`src/rtl/occupancy_updater_if.sv`:
```
// rtl/occupancy_updater_if.sv - cell-update request and map-RAM signal bundle for occupancy_updater
interface occupancy_updater_if;
  // Request side, driven by the Bresenham line unit
  logic        write_enable;
  logic        cell_is_free;
  logic [7:0]  cell_x;
  logic [7:0]  cell_y;
  logic        clear_start;

  // Single-port synchronous map RAM
  logic [15:0] mem_addr;
  logic        mem_we;
  logic [7:0]  mem_wdata;
  logic [7:0]  mem_rdata;

  // Status back to the line unit
  logic        occupancy_busy;
  logic        overflow;

  // Updater side
  modport slave (
    input  write_enable, cell_is_free, cell_x, cell_y, clear_start, mem_rdata,
    output mem_addr, mem_we, mem_wdata, occupancy_busy, overflow
  );

  // Line unit plus RAM side
  modport master (
    output write_enable, cell_is_free, cell_x, cell_y, clear_start, mem_rdata,
    input  mem_addr, mem_we, mem_wdata, occupancy_busy, overflow
  );
endinterface

```
`src/rtl/occupancy_updater.sv`:
```
// rtl/occupancy_updater.sv - FIFO-buffered saturating log-odds RMW on the 256x256 map RAM; full-map clear built only with OCCUPANCY_CLEAR_EN
module occupancy_updater #(
  parameter int FIFO_DEPTH = 4,
  parameter int LO_OCC     = 9,
  parameter int LO_FREE    = 4,
  parameter int LO_MAX     = 127
) (
  input  logic               clock,
  input  logic               reset,
  occupancy_updater_if.slave bus
);

  localparam int AW = (FIFO_DEPTH > 1) ? $clog2(FIFO_DEPTH) : 1;
  localparam logic [AW:0]       FULL_COUNT = (AW + 1)'(FIFO_DEPTH);
  localparam logic signed [8:0] SAT_HI     = 9'(LO_MAX);
  localparam logic signed [8:0] SAT_LO     = -SAT_HI;
  localparam logic signed [8:0] DELTA_OCC  = 9'(LO_OCC);
  localparam logic signed [8:0] DELTA_FREE = -(9'(LO_FREE));

`ifdef OCCUPANCY_CLEAR_EN
  typedef enum logic [1:0] {S_IDLE, S_READ, S_WRITE, S_CLEAR} state_e;
`else
  typedef enum logic [1:0] {S_IDLE, S_READ, S_WRITE} state_e;
`endif

  typedef struct packed {
    logic       free;
    logic [7:0] y;
    logic [7:0] x;
  } req_t;

  state_e            state_q;
  logic [15:0]       mem_addr_q;
  logic              mem_we_q;
  logic              hold_free_q;
  logic              overflow_q, overflow_d;

  req_t              fifo_mem_q [FIFO_DEPTH];
  logic [AW-1:0]     wr_ptr_q, wr_ptr_d;
  logic [AW-1:0]     rd_ptr_q, rd_ptr_d;
  logic [AW:0]       count_q, count_d;

  logic              fifo_empty, fifo_full;
  logic              pop, push_ok, drop, clear_go;
  req_t              head;

  logic signed [8:0] rdata_ext, sum, sat;
  logic              unused_sat_msb;

`ifdef OCCUPANCY_CLEAR_EN
  logic [15:0]       clear_cnt_q;
  assign clear_go = (state_q == S_IDLE) && bus.clear_start;
`else
  logic              unused_clear_start;
  assign clear_go           = 1'b0;
  assign unused_clear_start = bus.clear_start;
`endif

  assign fifo_empty = (count_q == '0);
  assign fifo_full  = (count_q == FULL_COUNT);
  assign head       = fifo_mem_q[rd_ptr_q];

  // READ is only ever entered with a non-empty FIFO, so it always pops
  assign pop     = (state_q == S_READ);
  // A full FIFO still takes a request when the head leaves on the same edge
  assign push_ok = bus.write_enable && (!fifo_full || pop);
  assign drop    = bus.write_enable && fifo_full && !pop;

  // FIFO pointer and occupancy next-state
  always_comb begin
    wr_ptr_d = wr_ptr_q;
    rd_ptr_d = rd_ptr_q;
    count_d  = count_q;
    if (push_ok) wr_ptr_d = wr_ptr_q + AW'(1);
    if (pop)     rd_ptr_d = rd_ptr_q + AW'(1);
    case ({push_ok, pop})
      2'b10:   count_d = count_q + (AW + 1)'(1);
      2'b01:   count_d = count_q - (AW + 1)'(1);
      default: count_d = count_q;
    endcase
  end

  // Sticky drop flag; a clear start wipes it, but a drop on that same edge is still recorded
  always_comb begin
    overflow_d = overflow_q;
    if (clear_go) overflow_d = 1'b0;
    if (drop)     overflow_d = 1'b1;
  end

  // FIFO storage; contents are only meaningful behind the pointers, so no reset
  always_ff @(posedge clock) begin
    if (push_ok) fifo_mem_q[wr_ptr_q] <= '{free: bus.cell_is_free, y: bus.cell_y, x: bus.cell_x};
  end

  // FIFO control and overflow registers
  always_ff @(posedge clock or posedge reset) begin
    if (reset) begin
      wr_ptr_q   <= '0;
      rd_ptr_q   <= '0;
      count_q    <= '0;
      overflow_q <= 1'b0;
    end else begin
      wr_ptr_q   <= wr_ptr_d;
      rd_ptr_q   <= rd_ptr_d;
      count_q    <= count_d;
      overflow_q <= overflow_d;
    end
  end

  // Saturating log-odds update of the cell read back during WRITE
  always_comb begin
    rdata_ext = {bus.mem_rdata[7], bus.mem_rdata};
    sum       = rdata_ext + (hold_free_q ? DELTA_FREE : DELTA_OCC);
    if (sum > SAT_HI)      sat = SAT_HI;
    else if (sum < SAT_LO) sat = SAT_LO;
    else                   sat = sum;
  end
  assign unused_sat_msb = sat[8];

  // Sequencer: address and write strobe are registered one state ahead so they
  // are stable for the whole state; write data must follow mem_rdata in WRITE
  always_ff @(posedge clock or posedge reset) begin
    if (reset) begin
      state_q     <= S_IDLE;
      mem_addr_q  <= '0;
      mem_we_q    <= 1'b0;
      hold_free_q <= 1'b0;
`ifdef OCCUPANCY_CLEAR_EN
      clear_cnt_q <= '0;
`endif
    end else begin
      case (state_q)
        S_IDLE: begin
          mem_we_q <= 1'b0;
`ifdef OCCUPANCY_CLEAR_EN
          if (bus.clear_start) begin
            state_q     <= S_CLEAR;
            clear_cnt_q <= '0;
            mem_addr_q  <= '0;
            mem_we_q    <= 1'b1;
          end else
`endif
          if (!fifo_empty) begin
            state_q    <= S_READ;
            mem_addr_q <= {head.y, head.x};
          end
        end
        S_READ: begin
          // Address stays on the bus; only the update direction needs holding
          hold_free_q <= head.free;
          mem_we_q    <= 1'b1;
          state_q     <= S_WRITE;
        end
        S_WRITE: begin
          mem_we_q <= 1'b0;
          if (!fifo_empty) begin
            state_q    <= S_READ;
            mem_addr_q <= {head.y, head.x};
          end else begin
            state_q    <= S_IDLE;
            mem_addr_q <= '0;
          end
        end
`ifdef OCCUPANCY_CLEAR_EN
        S_CLEAR: begin
          if (clear_cnt_q == 16'hFFFF) begin
            state_q     <= S_IDLE;
            mem_we_q    <= 1'b0;
            mem_addr_q  <= '0;
            clear_cnt_q <= '0;
          end else begin
            clear_cnt_q <= clear_cnt_q + 16'd1;
            mem_addr_q  <= clear_cnt_q + 16'd1;
          end
        end
`endif
        default: begin
          state_q  <= S_IDLE;
          mem_we_q <= 1'b0;
        end
      endcase
    end
  end

  assign bus.mem_addr       = mem_addr_q;
  assign bus.mem_we         = mem_we_q;
  assign bus.mem_wdata      = (state_q == S_WRITE) ? sat[7:0] : 8'h00;
  assign bus.occupancy_busy = (state_q != S_IDLE) || !fifo_empty;
  assign bus.overflow       = overflow_q;

endmodule

```
`src/flat_wrapper.sv`:
```
// flat-port wrapper written by rule: the top's interface ports become plain ports
module occupancy_updater_flat 
#(
  parameter int FIFO_DEPTH = 4,
  parameter int LO_OCC     = 9,
  parameter int LO_FREE    = 4,
  parameter int LO_MAX     = 127
)
  (clock, reset, bus_write_enable, bus_cell_is_free, bus_cell_x, bus_cell_y, bus_clear_start, bus_mem_rdata, bus_mem_addr, bus_mem_we, bus_mem_wdata, bus_occupancy_busy, bus_overflow);
  occupancy_updater_if bus_i ();
  input  logic clock;
  input  logic reset;
  input wire logic [$bits(bus_i.write_enable)-1:0] bus_write_enable;
  input wire logic [$bits(bus_i.cell_is_free)-1:0] bus_cell_is_free;
  input wire logic [$bits(bus_i.cell_x)-1:0] bus_cell_x;
  input wire logic [$bits(bus_i.cell_y)-1:0] bus_cell_y;
  input wire logic [$bits(bus_i.clear_start)-1:0] bus_clear_start;
  input wire logic [$bits(bus_i.mem_rdata)-1:0] bus_mem_rdata;
  output wire logic [$bits(bus_i.mem_addr)-1:0] bus_mem_addr;
  output wire logic [$bits(bus_i.mem_we)-1:0] bus_mem_we;
  output wire logic [$bits(bus_i.mem_wdata)-1:0] bus_mem_wdata;
  output wire logic [$bits(bus_i.occupancy_busy)-1:0] bus_occupancy_busy;
  output wire logic [$bits(bus_i.overflow)-1:0] bus_overflow;
  assign bus_i.write_enable = bus_write_enable;
  assign bus_i.cell_is_free = bus_cell_is_free;
  assign bus_i.cell_x = bus_cell_x;
  assign bus_i.cell_y = bus_cell_y;
  assign bus_i.clear_start = bus_clear_start;
  assign bus_i.mem_rdata = bus_mem_rdata;
  assign bus_mem_addr = bus_i.mem_addr;
  assign bus_mem_we = bus_i.mem_we;
  assign bus_mem_wdata = bus_i.mem_wdata;
  assign bus_occupancy_busy = bus_i.occupancy_busy;
  assign bus_overflow = bus_i.overflow;
  occupancy_updater #(.FIFO_DEPTH(FIFO_DEPTH), .LO_OCC(LO_OCC), .LO_FREE(LO_FREE), .LO_MAX(LO_MAX)) u_core (.clock(clock), .reset(reset), .bus(bus_i));
endmodule
```
`config.mk`:
```
export PLATFORM = asap7
export DESIGN_NAME = occupancy_updater_flat
export DESIGN_NICKNAME = d
export VERILOG_FILES = /design/src/rtl/occupancy_updater_if.sv /design/src/rtl/occupancy_updater.sv /design/src/flat_wrapper.sv
export SDC_FILE = /design/constraint.sdc
export NUM_CORES = 1
export LEC_CHECK = 0
export BUFFER_PORTS_ARGS = -buffer_cell BUFx2_ASAP7_75t_R
export CORE_MARGIN = 2
export CORE_UTILIZATION = 30
export CORNER = TC
export DETAILED_ROUTE_END_ITERATION = 10
export PLACE_DENSITY_LB_ADDON = 0.2
export SETUP_SLACK_MARGIN = 15.0
export SLEW_MARGIN = 10
export SYNTH_ARGS = -nofsm -noshare
export SYNTH_HDL_FRONTEND = slang
export SYNTH_SLANG_ARGS = --single-unit
```
`constraint.sdc`:
```
# times in ps, capacitances in fF
create_clock -name clock -period 665 [get_ports clock]
set_input_delay 133 -clock clock [delete_from_list [all_inputs] [get_ports clock]]
set_output_delay 133 -clock clock [all_outputs]
set_load 5 [all_outputs]
```
# Word-level counts from Yosys, hierarchy flattened
# Memory sizes are Yosys's and may differ from the RTL's.
# Index checks and enable logic that the tools add are counted.
word_totals:
  latchBits: 0
  in_bits: 29
  regBits: 28
  n_memories: 1
  ram_bits: 68
  rom_bits: 0
mem_list:
  columns: ["name", "words", "word_bits", "rd", "rd_clocked_by_memory_dff", "write_ports", "line", "source"]
  rows:
  - ["u_core.fifo_mem_q", 4, 17, 1, 0, 1, "occupancy_updater.sv:38", "req_t fifo_mem_q [FIFO_DEPTH];"]
op_classes:
  n_eq_ne: 6
  n_shift: 0
  order_cmp: 2
  add_sub_neg: 5
  mux: 15
  n_bitwise: 0
  mul: 0
  n_div: 0
  reduce_logical: 14
op_table:
  columns: ["cell", "n"]
  rows:
  - ["2-to-1 mux 16 bit", 2]
  - ["case mux 16 bit (2 select lines)", 1]
  - ["2-to-1 mux 8 bit", 3]
  - ["adder 8 x 9 -> 9 bit", 1]
  - ["greater-than comparator 9 x 8 -> 1 bit, second input constant", 1]
  - ["< comparator 9 x 8 -> 1 bit, second input constant", 1]
  - ["2-to-1 mux 9 bit", 1]
  - ["case mux 2 bit (3 select lines)", 1]
  - ["case mux 3 bit (2 select lines)", 1]
  - ["nonzero test 2 bit", 3]
  - ["2-to-1 mux 1 bit", 5]
  - ["adder 2 x 1 -> 2 bit, second input constant", 2]
  - ["== test 2 x 1 -> 1 bit, second input constant", 2]
  - ["== test 2 bit, second input constant", 2]
  - ["adder 3 x 1 -> 3 bit, second input constant", 1]
  - ["== test 3 bit, second input constant", 1]
  - ["logical AND 1 bit", 3]
  - ["logical NOT 1 bit", 3]
  - ["logical NOT 3 bit", 1]
  - ["subtractor 3 x 1 -> 3 bit, second input constant", 1]
  - ["logical NOT 2 bit", 1]
  - ["logical OR 1 bit", 2]
  - ["2-to-1 mux 2 bit", 1]
  - ["!= test 2 bit, second input constant", 1]
  - ["AND reduction 2 bit", 1]

# Longest topological paths before layout
# Gate-level depths: netlist (run 1).
depth:
  word_depth: 6
  ltp_mapped: 9

# Worst setup path after synthesis (run 1)
# Ideal clock, no wire load.
synth_timing:
  path_kind: "input -> output"
  startpoint: "input bus_mem_rdata[2]"
  endpoint: "output bus_mem_wdata[0]"
  t_arrival_ps: 435.8
  path_slack_ps: 96.2
  cell_stages: 9
  cell_sequence: "BUFx2 > NAND3x1 > OA211x2 > OAI21x1 > OA21x2 > FAx1 > INVx1 > OR3x1 > OA211x2"
synth_via:
  elab_chain_len: 5
  elab_cells_between_ends: 6
  cone_classes: "add/sub (1); order compare (2); mux (3)"
synth_rtl:
  columns: ["element", "line", "source"]
  rows:
  - ["from (decl)", "flat_wrapper.sv:18", "input wire logic [$bits(bus_i.mem_rdata)-1:0] bus_mem_rdata;"]
  - ["adder 8 x 9 -> 9 bit (*)", "occupancy_updater.sv:113", "sum = rdata_ext + (hold_free_q ? DELTA_FREE : DELTA_OCC);"]
  - ["< comparator 9 x 8 -> 1 bit", "occupancy_updater.sv:115", "else if (sum < SAT_LO) sat = SAT_LO;"]
  - ["2-to-1 mux 8 bit", "occupancy_updater.sv:115", null]
  - ["2-to-1 mux 8 bit (*)", "occupancy_updater.sv:114", "if (sum > SAT_HI) sat = SAT_HI;"]
  - ["2-to-1 mux 8 bit (*)", "occupancy_updater.sv:187", "assign bus.mem_wdata = (state_q == S_WRITE) ? sat[7:0] : 8'h00;"]
  - ["to (decl)", "flat_wrapper.sv:21", "output wire logic [$bits(bus_i.mem_wdata)-1:0] bus_mem_wdata;"]
# Mark *: on every way between the ends. The rest lies on a longest branch, timed or not.

# Worst setup path after layout (run 1)
layout_timing:
  startpoint: "input bus_mem_rdata[0]"
  endpoint: "output bus_mem_wdata[0]"
# Same word-level chain as after synthesis.

==> flow_metrics.env, run 1 <==
export IMPL_critPathKind="input port to primary output"
export IMPL_cts_tree="built"
export IMPL_top_layer="M5"
export IMPL_rsz0062_at_grt="no"
export IMPL_pre_cts_slack_ps=59.8
export IMPL_drv_slew=0
export IMPL_path_buf_inv=3
export IMPL_clkPwrFrac_pct=11.8
export IMPL_htree_levels=3
export IMPL_nets=638
export IMPL_via_per_inst=6.29
export IMPL_maxCapViolCount=0
export IMPL_finalPower_mw=1.03
export IMPL_numClockSinks=96
export IMPL_grt_ovfl_total=0
export IMPL_tns_ps=0
export IMPL_syn2layout_area_growth_pct=10.1
export IMPL_cp_max_fo=8
export IMPL_syn_avg_cell_area_um2=0.131
export IMPL_hold_viol=0
export IMPL_wl_m2_um=610
export IMPL_drt_first_pass_iters=4
export IMPL_synthesis_area_um2=71.6
export IMPL_final_cell_count_no_fill=725
export IMPL_p_seq_share_pct=38.0
export IMPL_worstPathCellList="BUFx2 -> NAND3x1 -> OA211x2 -> OAI21x1 -> OA21x2 -> FAx1 -> INVx1 -> OR3x1 -> OA211x2 -> BUFx2"
export IMPL_cts_setup_buffers=0
export IMPL_gp_congestion=0.516
export IMPL_postCtsHoldBufs=0
export IMPL_synth_async_sr_flop_share_pct=29.2
export IMPL_io_buffers=54
export IMPL_wl_per_cell_um=1.84
export IMPL_slowest_stage="FAx1"
export IMPL_wl_m3_um=605
export IMPL_p_int_uw=648
export IMPL_post_cts_resized=0
export IMPL_fin_skew_ps=5.22
export IMPL_route_m4_wl_um=75
export IMPL_period_minus_slack_ps=606
export IMPL_post_place_cells=709
export IMPL_antenna_cells=0
export IMPL_slowest_delay_ps=68
export IMPL_worst_pin_slew_ps=253
export IMPL_vdd_drop_max_mv=3.50
export IMPL_grt_max_degree=43
export IMPL_yosysUniqueCellTypes=32
export IMPL_swShare_pct=37.0
export IMPL_num_fill_cells=1113
export IMPL_grt_use_total_pct=4.34
export IMPL_yosys_warnings=1
export IMPL_fp_dieArea_um2=378
export IMPL_synth_ff_type="DFFHQNx1"
export IMPL_syn_inst=546
export IMPL_route_detailed_drc=0
export IMPL_finalCritPeriodShare_pct=91.2
export IMPL_grt_pass1_vias=4178
export IMPL_critPathTopFamily="compound AO/OA/AOI/OAI gates"
export IMPL_net_switching_power_uw=381
export IMPL_final_common_cell="NAND2x1"
export IMPL_synth_seq_cells=96
export IMPL_numCtsBuffers=9
export IMPL_grt_pass1_wl_um=2140
export IMPL_vias=4557
export IMPL_start_kind="input port"
export IMPL_min_path_type="flip-flop to flip-flop"
export IMPL_status="completed"
export IMPL_row_count=56
export IMPL_final_core_util_pct=33.9
export IMPL_dieWidth_um=19.4
export IMPL_final_cell_mix="NAND2x1, INVx1, OA21x2"
export IMPL_path_clk_slew_ps=28
export IMPL_initial_core_util_pct=30.8
export IMPL_comb_power_share_pct=50.2
export IMPL_p_leak_nw=57.5
export IMPL_cp_end_kind="primary output"
export IMPL_cp_data_required_time_ps=532
export IMPL_first_iter_violations=101
export IMPL_slew_limit_headroom_pct=20.9
export IMPL_fp_dieH_um=19.4
export IMPL_setup_violations=0
export IMPL_drive_gt1_share_pct=33.6
export IMPL_reg2reg_slack_ps=286
export IMPL_clock_latency_ps=68
export IMPL_ant_nets=0
export IMPL_core_area_um2=233
export IMPL_drt_wl_total_um=1330
export IMPL_hpwl_um=957
export IMPL_cts_root_buf="BUFx4"
export IMPL_timing_fmax_ghz=1.65
export IMPL_io_pins=56
export IMPL_arrival_ps=473
export IMPL_power_density_nw_per_um2=13100
export IMPL_clk_path_buf_depth=2
export IMPL_yosysSeqAreaShare_pct=42.5
export IMPL_setup_ws_ps=58.5
## logic make-up (layout without fill, tap and decap cells)
family / count (synthesis) / in the layout / share of synthesized area [%]
adder cells (fa/ha/maj): 7 / 7 / 1.38
flip-flops: 96 / 96 / 42.5
other: 1 / 28 / 0.0611
AND/OR/NAND/NOR: 161 / 161 / 20.0
buffers and inverters: 109 / 149 / 10.1
AO/OA/AOI/OAI: 158 / 158 / 22.8
XOR/XNOR: 14 / 14 / 3.14
## worst paths after layout
check                                                   start                            endpoint  depth (start not counted)
max in group asynchronous                               reset  u_core.bus.mem_addr[5]$_DFFE_PP0P_                          2
min in group asynchronous                               reset       u_core.state_q[1]$_DFFE_PP0P_                          2
hold reg to reg            u_core.fifo_mem_q[1][16]$_DFFE_PP_  u_core.fifo_mem_q[1][16]$_DFFE_PP_                          2
setup reg to reg                u_core.count_q[0]$_DFFE_PP0P_  u_core.fifo_mem_q[0][13]$_DFFE_PP_                          6
setup / recovery                             bus_mem_rdata[0]                    bus_mem_wdata[0]                         10
hold / removal             u_core.fifo_mem_q[1][16]$_DFFE_PP_  u_core.fifo_mem_q[1][16]$_DFFE_PP_                          2
## tightest hold or removal path: stages (launching register included)
cell,delay (ps)
DFFHQNx1,56
NAND2x1,10
OA21x2,16
## state kept, by name, indices dropped and copies added, names as in the netlist
name / flops
u_core.hold_free_q: 1
u_core.fifo_mem_q: 68
u_core.rd_ptr_q: 2
u_core.wr_ptr_q: 2
u_core.bus.overflow: 1
u_core.bus.mem_addr: 16
u_core.bus.mem_we: 1
u_core.count_q: 3
u_core.state_q: 2
## final cells by class
class	instances	area [µm²]	area share, %
timing repair buffer	60	4.52	5.74
sequential	96	30.4	38.6
multi-input combinational	340	33.9	43.0
tie	28	1.22	1.55
inverter	73	3.19	4.05
tap	112	3.27	4.14
clock inverter	4	0.365	0.463
clock buffer	12	1.91	2.42
## power by group through the flow
| stage | sequential (mW) | combinational [mW] | clock, mW |
|---|---|---|---|
| floorplan | 0.380 | 0.491 | 0 |
| global placement | 0.399 | 0.517 | 0 |
| detailed placement | 0.400 | 0.521 | 0 |
| CTS | 0.392 | 0.523 | 0.124 |
| global route | 0.398 | 0.548 | 0.129 |
| finish | 0.391 | 0.517 | 0.121 |
## synthesized netlist by cell type, drive strengths merged, types with 2 or more instances
library cell	number	share of area, %
NAND2	90	11
INV	73	4.5
OA21	72	10
DFFHQN	68	28
AO21	54	6.6
BUF	36	5.6
DFFASRHQN	28	15
NOR2	23	2.8
AND3	22	2.7
OA211	22	3.6
AND2	13	1.7
XNOR2	12	2.7
MAJ	6	1.1
OR4	6	0.86
OR3	4	0.49
AO211	2	0.65
AO22	2	0.37
AOI21	2	0.33
XOR2	2	0.45
## per-stage QoR
stage	cell area (µm²)	hold slack, ps
after global routing	78.8	65.8
after detailed placement	76.5	64.9
final	78.8	64.5
after floorplan	72.8	62.7
after global placement	76.5	64.4
after CTS	78.8	64.5
## per-layer routing
layer | track usage (%) | up-vias
M2 | 10.2 | 2494
M1 | - | 1864
M5 | 1.57 | 0
M6 | 0 | 0
M4 | 1.42 | 37
M7 | 0 | -
M3 | 8.00 | 162
No activity file was read; power rests on OpenSTA's default activity.
==> run 2: changes to the inputs <==
==> constraint.sdc (replaced) <==
# times in ps, capacitances in fF
create_clock -name clock -period 695 [get_ports clock]
set_input_delay 139 -clock clock [delete_from_list [all_inputs] [get_ports clock]]
set_output_delay 139 -clock clock [all_outputs]
set_load 5 [all_outputs]
==> run 2 against run 1 <==
Effect of this change: via count shrank 0.61%; total power shrank 4.4%; sequential share of layout area is essentially flat; setup slack gained 21 ps; utilization is essentially flat; non-clock buffer count is the same; routed wire length is essentially flat; sequential power shrank 6.6%; clock skew grew 0.81 ps; register-to-register slack gained 22 ps; largest cell class unchanged; highest routed layer unchanged.
==> flow_metrics.env, run 2 (same netlist as run 1, synthesis figures left out) <==
export IMPL_vdd_drop_max_mv=2.97
export IMPL_multi_input_area_um2=33.9
export IMPL_period_minus_slack_ps=615
export IMPL_core_area_um2=233
export IMPL_net_switching_power_uw=364
export IMPL_final_cell_mix="NAND2x1, INVx1, OA21x2"
export IMPL_critPathKind="input port to primary output"
export IMPL_comb_power_share_pct=51.2
export IMPL_postPlaceCellArea_um2=76.5
export IMPL_grt_ovfl_total=0
export IMPL_post_cts_resized=0
export IMPL_dieWidth_um=19.4
export IMPL_ant_nets=0
export IMPL_hold_path_startpoint="u_core.fifo_mem_q[1][16]$_DFFE_PP_"
export IMPL_drt_first_pass_iters=3
export IMPL_cp_max_fo=8
export IMPL_regToRegStartpoint="u_core.count_q[0]$_DFFE_PP0P_"
export IMPL_p_seq_share_pct=37.1
export IMPL_final_common_cell="NAND2x1"
export IMPL_clkPwrFrac_pct=11.7
export IMPL_maxCapViolCount=0
export IMPL_drt_wl_total_um=1330
export IMPL_fp_dieArea_um2=378
export IMPL_grt_pass1_wl_um=2140
export IMPL_gp_congestion=0.528
export IMPL_status="completed"
export IMPL_postCtsHoldBufs=0
export IMPL_top_register="u_core.fifo_mem_q"
export IMPL_p_leak_nw=57.4
export IMPL_htree_levels=3
export IMPL_post_place_cells=709
export IMPL_wl_per_cell_um=1.84
export IMPL_crit_start="bus_mem_rdata[0]"
export IMPL_swShare_pct=37.0
export IMPL_fin_area_um2=78.7
export IMPL_cts_tree="built"
export IMPL_worst_pin_slew_ps=235
export IMPL_initial_core_util_pct=30.8
export IMPL_rsz0062_at_grt="no"
export IMPL_via_per_inst=6.25
export IMPL_p_int_uw=620
export IMPL_nets=638
export IMPL_tns_ps=0
export IMPL_cts_root_buf="BUFx4"
export IMPL_vias=4529
export IMPL_clock_latency_ps=68
export IMPL_grt_use_total_pct=4.35
export IMPL_slew_limit_headroom_pct=26.5
export IMPL_fin_skew_ps=6.03
export IMPL_finalHoldWorstSlack_ps=64.6
export IMPL_syn2layout_area_growth_pct=9.98
export IMPL_io_buffers=54
export IMPL_arrival_ps=476
export IMPL_grt_max_degree=69
export IMPL_setup_violations=0
export IMPL_antenna_cells=0
export IMPL_cts_setup_buffers=0
export IMPL_cp_end_kind="primary output"
export IMPL_largest_reg_flops=68
export IMPL_row_count=56
export IMPL_path_clk_slew_ps=29
export IMPL_drv_slew=0
export IMPL_grt_pass1_vias=4183
export IMPL_start_kind="input port"
export IMPL_min_path_type="flip-flop to flip-flop"
export IMPL_cp_data_required_time_ps=556
export IMPL_clk_path_buf_depth=2
export IMPL_numClockSinks=96
export IMPL_hpwl_um=932
export IMPL_first_iter_violations=108
export IMPL_fp_dieH_um=19.4
export IMPL_power_density_nw_per_um2=12500
export IMPL_numCtsBuffers=9
export IMPL_num_fill_cells=1127
export IMPL_finalCritPeriodShare_pct=88.5
export IMPL_seq_area_um2=30.4
export IMPL_timing_fmax_ghz=1.63
export IMPL_drive_gt1_share_pct=33.6
export IMPL_io_pins=56
export IMPL_final_cell_count_no_fill=725
export IMPL_hold_viol=0
export IMPL_route_detailed_drc=0
## run 2: final timing paths
check / endpoint / slack (ps) / cells after the start
worst max register to register: u_core.fifo_mem_q[2][12]$_DFFE_PP_ / 308 / 6
worst min-delay path: u_core.fifo_mem_q[1][16]$_DFFE_PP_ / 65 / 2
min in group asynchronous: u_core.bus.overflow$_DFFE_PP0P_ / 129 / 2
max in group asynchronous: u_core.bus.mem_addr[13]$_DFFE_PP0P_ / 527 / 2
worst min register to register: u_core.fifo_mem_q[1][16]$_DFFE_PP_ / 65 / 2
worst max-delay path: bus_mem_wdata[0] / 80 / 10
## run 2: area by class of cell
cell class | count | area share [%]
Tie cell | 28 | 1.56
Sequential cell | 96 | 38.7
Timing Repair Buffer | 60 | 5.67
Clock inverter | 4 | 0.444
Multi-Input combinational cell | 340 | 43.0
Tap cell | 112 | 4.15
Clock buffer | 12 | 2.43
Inverter | 73 | 4.06
## run 2: power groups by stage
stage | combinational, mW | sequential (mW) | clock, mW
after global routing | 0.533 | 0.371 | 0.123
final | 0.504 | 0.365 | 0.115
after CTS | 0.509 | 0.367 | 0.117
after global placement | 0.503 | 0.373 | 0
after detailed placement | 0.507 | 0.374 | 0
after floorplan | 0.470 | 0.364 | 0
## run 2: per-layer routing
metal / GRT usage [%] / wire length, µm
M2: 10.3 / 610
M6: 0 / 0
M7: 0 / 0
M3: 7.97 / 604
M5: 1.81 / 49
M4: 1.19 / 69
## run 2: worst max-delay path, cell delays in order
cell and delay [ps]:
BUFx2 29, NAND3x1 17, OA211x2 48, OAI21x1 15, OA21x2 25, FAx1 66, INVx1 35, OR3x1 35
OA211x2 35, BUFx2 28
## run 2: stage by stage
| stage | util, % | setup slack (ps) | total power [mW] |
|---|---|---|---|
| finish | 33.8 | 79.9 | 0.984 |
| global route | 33.8 | 61.6 | 1.03 |
| CTS | 33.8 | 80.5 | 0.993 |
| detailed placement | 32.9 | 81.2 | 0.881 |
| global placement | 32.9 | 84.0 | 0.876 |
| floorplan | - | 114 | 0.834 |
==> run 3: changes to the inputs <==
--- a/config.mk
+++ b/config.mk
@@ -9,6 +9,7 @@
 export CORE_MARGIN = 2
 export CORE_UTILIZATION = 30
 export CORNER = TC
+export CTS_BUF_LIST = BUFx2_ASAP7_75t_R BUFx4_ASAP7_75t_R BUFx8_ASAP7_75t_R
 export DETAILED_ROUTE_END_ITERATION = 10
 export PLACE_DENSITY_LB_ADDON = 0.2
 export SETUP_SLACK_MARGIN = 15.0
==> run 3 against run 2 <==
Effect of this change: die area unchanged; critical endpoint unchanged; global-route usage hardly changed; clock skew fell by 0.14 ps; via count increased by 0.24%; largest power group unchanged.
==> flow_metrics.env, run 3 (same netlist as run 1, synthesis figures left out) <==
export IMPL_postCtsHoldBufs=0
export IMPL_via_per_inst=6.26
export IMPL_rsz0062_at_grt="no"
export IMPL_finalCritPeriodShare_pct=88.5
export IMPL_setup_violations=0
export IMPL_regToRegEndpoint="u_core.fifo_mem_q[2][12]$_DFFE_PP_"
export IMPL_worst_pin_slew_ps=236
export IMPL_net_switching_power_uw=364
export IMPL_largest_reg_flops=68
export IMPL_timing_fmax_ghz=1.63
export IMPL_hold_depth=2
export IMPL_htree_levels=3
export IMPL_reg2reg_slack_ps=308
export IMPL_cp_data_required_time_ps=556
export IMPL_swShare_pct=37.9
export IMPL_hpwl_um=932
export IMPL_path_buf_inv=3
export IMPL_drt_wl_total_um=1340
export IMPL_antenna_cells=0
export IMPL_min_path_type="flip-flop to flip-flop"
export IMPL_gp_congestion=0.528
export IMPL_cp_max_fo=8
export IMPL_numClockSinks=96
export IMPL_initial_core_util_pct=30.8
export IMPL_hold_viol=0
export IMPL_finalPower_uw=959
export IMPL_regToRegStartpoint="u_core.count_q[0]$_DFFE_PP0P_"
export IMPL_fp_dieH_um=19.4
export IMPL_start_kind="input port"
export IMPL_vias=4540
export IMPL_io_pins=56
export IMPL_post_cts_resized=0
export IMPL_dieWidth_um=19.4
export IMPL_hold_path_startpoint="u_core.fifo_mem_q[1][16]$_DFFE_PP_"
export IMPL_arrival_ps=476
export IMPL_comb_power_share_pct=52.5
export IMPL_reg2reg_depth=6
export IMPL_tns_ps=0
export IMPL_setup_ws_ps=79.9
export IMPL_cts_setup_buffers=0
export IMPL_fin_area_um2=78.1
export IMPL_p_leak_nw=56.2
export IMPL_numCtsBuffers=9
export IMPL_clk_path_buf_depth=2
export IMPL_cts_root_buf="BUFx4"
export IMPL_final_cell_mix="NAND2x1, INVx1, OA21x2"
export IMPL_critPathTopFamily="compound AO/OA/AOI/OAI gates"
export IMPL_io_buffers=54
export IMPL_path_clk_slew_ps=29
export IMPL_vdd_drop_max_mv=2.97
export IMPL_critPathKind="input port to primary output"
export IMPL_worstPathCellList="BUFx2 -> NAND3x1 -> OA211x2 -> OAI21x1 -> OA21x2 -> FAx1 -> INVx1 -> OR3x1 -> OA211x2 -> BUFx2"
export IMPL_status="completed"
export IMPL_period_minus_slack_ps=615
export IMPL_p_int_uw=595
export IMPL_fin_skew_ps=5.89
export IMPL_cp_end_kind="primary output"
export IMPL_grt_use_total_pct=4.34
export IMPL_p_seq_share_pct=38.1
export IMPL_whs_endpoint="u_core.fifo_mem_q[1][16]$_DFFE_PP_"
export IMPL_route_detailed_drc=0
export IMPL_final_core_util_pct=33.6
export IMPL_clkPwrFrac_pct=9.4
export IMPL_drt_first_pass_iters=3
export IMPL_final_common_cell="NAND2x1"
export IMPL_drive_gt1_share_pct=33.6
export IMPL_syn2layout_area_growth_pct=9.08
export IMPL_row_count=56
export IMPL_cts_tree="built"
export IMPL_grt_ovfl_total=0
export IMPL_wl_m2_um=613
export IMPL_route_m4_wl_um=68
export IMPL_wl_per_cell_um=1.84
export IMPL_ant_nets=0
export IMPL_maxCapViolCount=0
export IMPL_grt_pass1_wl_um=2140
export IMPL_first_iter_violations=112
export IMPL_slowest_delay_ps=66
export IMPL_grt_max_degree=69
export IMPL_pre_cts_slack_ps=81.2
export IMPL_power_density_nw_per_um2=12300
export IMPL_nets=638
export IMPL_top_register="u_core.fifo_mem_q"
export IMPL_core_area_um2=233
export IMPL_clock_latency_ps=68
export IMPL_wl_m3_um=606
export IMPL_drv_slew=0
export IMPL_slowest_stage="FAx1"
export IMPL_slew_limit_headroom_pct=26.2
export IMPL_fp_dieArea_um2=378
export IMPL_postPlaceCellArea_um2=76.5
export IMPL_grt_pass1_vias=4191
run 3: changes by cell type in the layout (fill, tap and decap cells not counted):
cell,change
BUFx24,-2
BUFx4f,-1
BUFx8,+1
INVx4,+2
run 3: area by class of cell:
cell class | count | area (µm²)
timing repair buffer | 60 | 4.46
clock inverter | 6 | 0.525
tie | 28 | 1.22
fill | 1127 | 155
sequential | 96 | 30.4
clock buffer | 10 | 1.09
tap | 112 | 3.27
inverter | 73 | 3.19
multi-input combinational | 340 | 33.9
run 3: how the worst max path moves through the flow:
stage / from / end / slack (ps) / cells after the start
floorplan: bus_mem_rdata[2] / bus_mem_wdata[0] / 114 / 9
global placement: bus_mem_rdata[0] / bus_mem_wdata[0] / 84 / 10
detailed placement: bus_mem_rdata[0] / bus_mem_wdata[0] / 81 / 10
CTS: bus_mem_rdata[0] / bus_mem_wdata[0] / 80 / 10
global route: bus_mem_rdata[0] / bus_mem_wdata[0] / 62 / 10
finish: bus_mem_rdata[0] / bus_mem_wdata[0] / 80 / 10
run 3: worst reg2reg max path, stage by stage, from the launching register on:
cell and delay, ps:
DFFASRHQNx1 82, AND2x4 34, OA211x2 45, OR4x1 96, BUFx3 70, NAND2x1 25, OA21x2 24
run 3: layer usage:
layer | share of wire [%] | track usage, %
M7 | 0 | 0
M6 | 0 | 0
M5 | 3.7 | 1.81
M4 | 5.1 | 1.19
M3 | 45 | 8.01
M2 | 46 | 10.3
run 3: power by group through the flow:
stage | Clock, mW | Combinational, mW | Sequential [mW]
after global placement | 0 | 0.503 | 0.373
final | 0.0902 | 0.503 | 0.365
after global routing | 0.0976 | 0.533 | 0.371
after detailed placement | 0 | 0.507 | 0.374
after floorplan | 0 | 0.470 | 0.364
after CTS | 0.0924 | 0.509 | 0.367
run 3: stage by stage:
stage                     hold slack (ps)  std cells
after floorplan                      62.7        573
after global placement               64.5        709
after detailed placement             65.0        709
after CTS                            64.6        725
after global routing                 66.2        725
final                                64.5        725
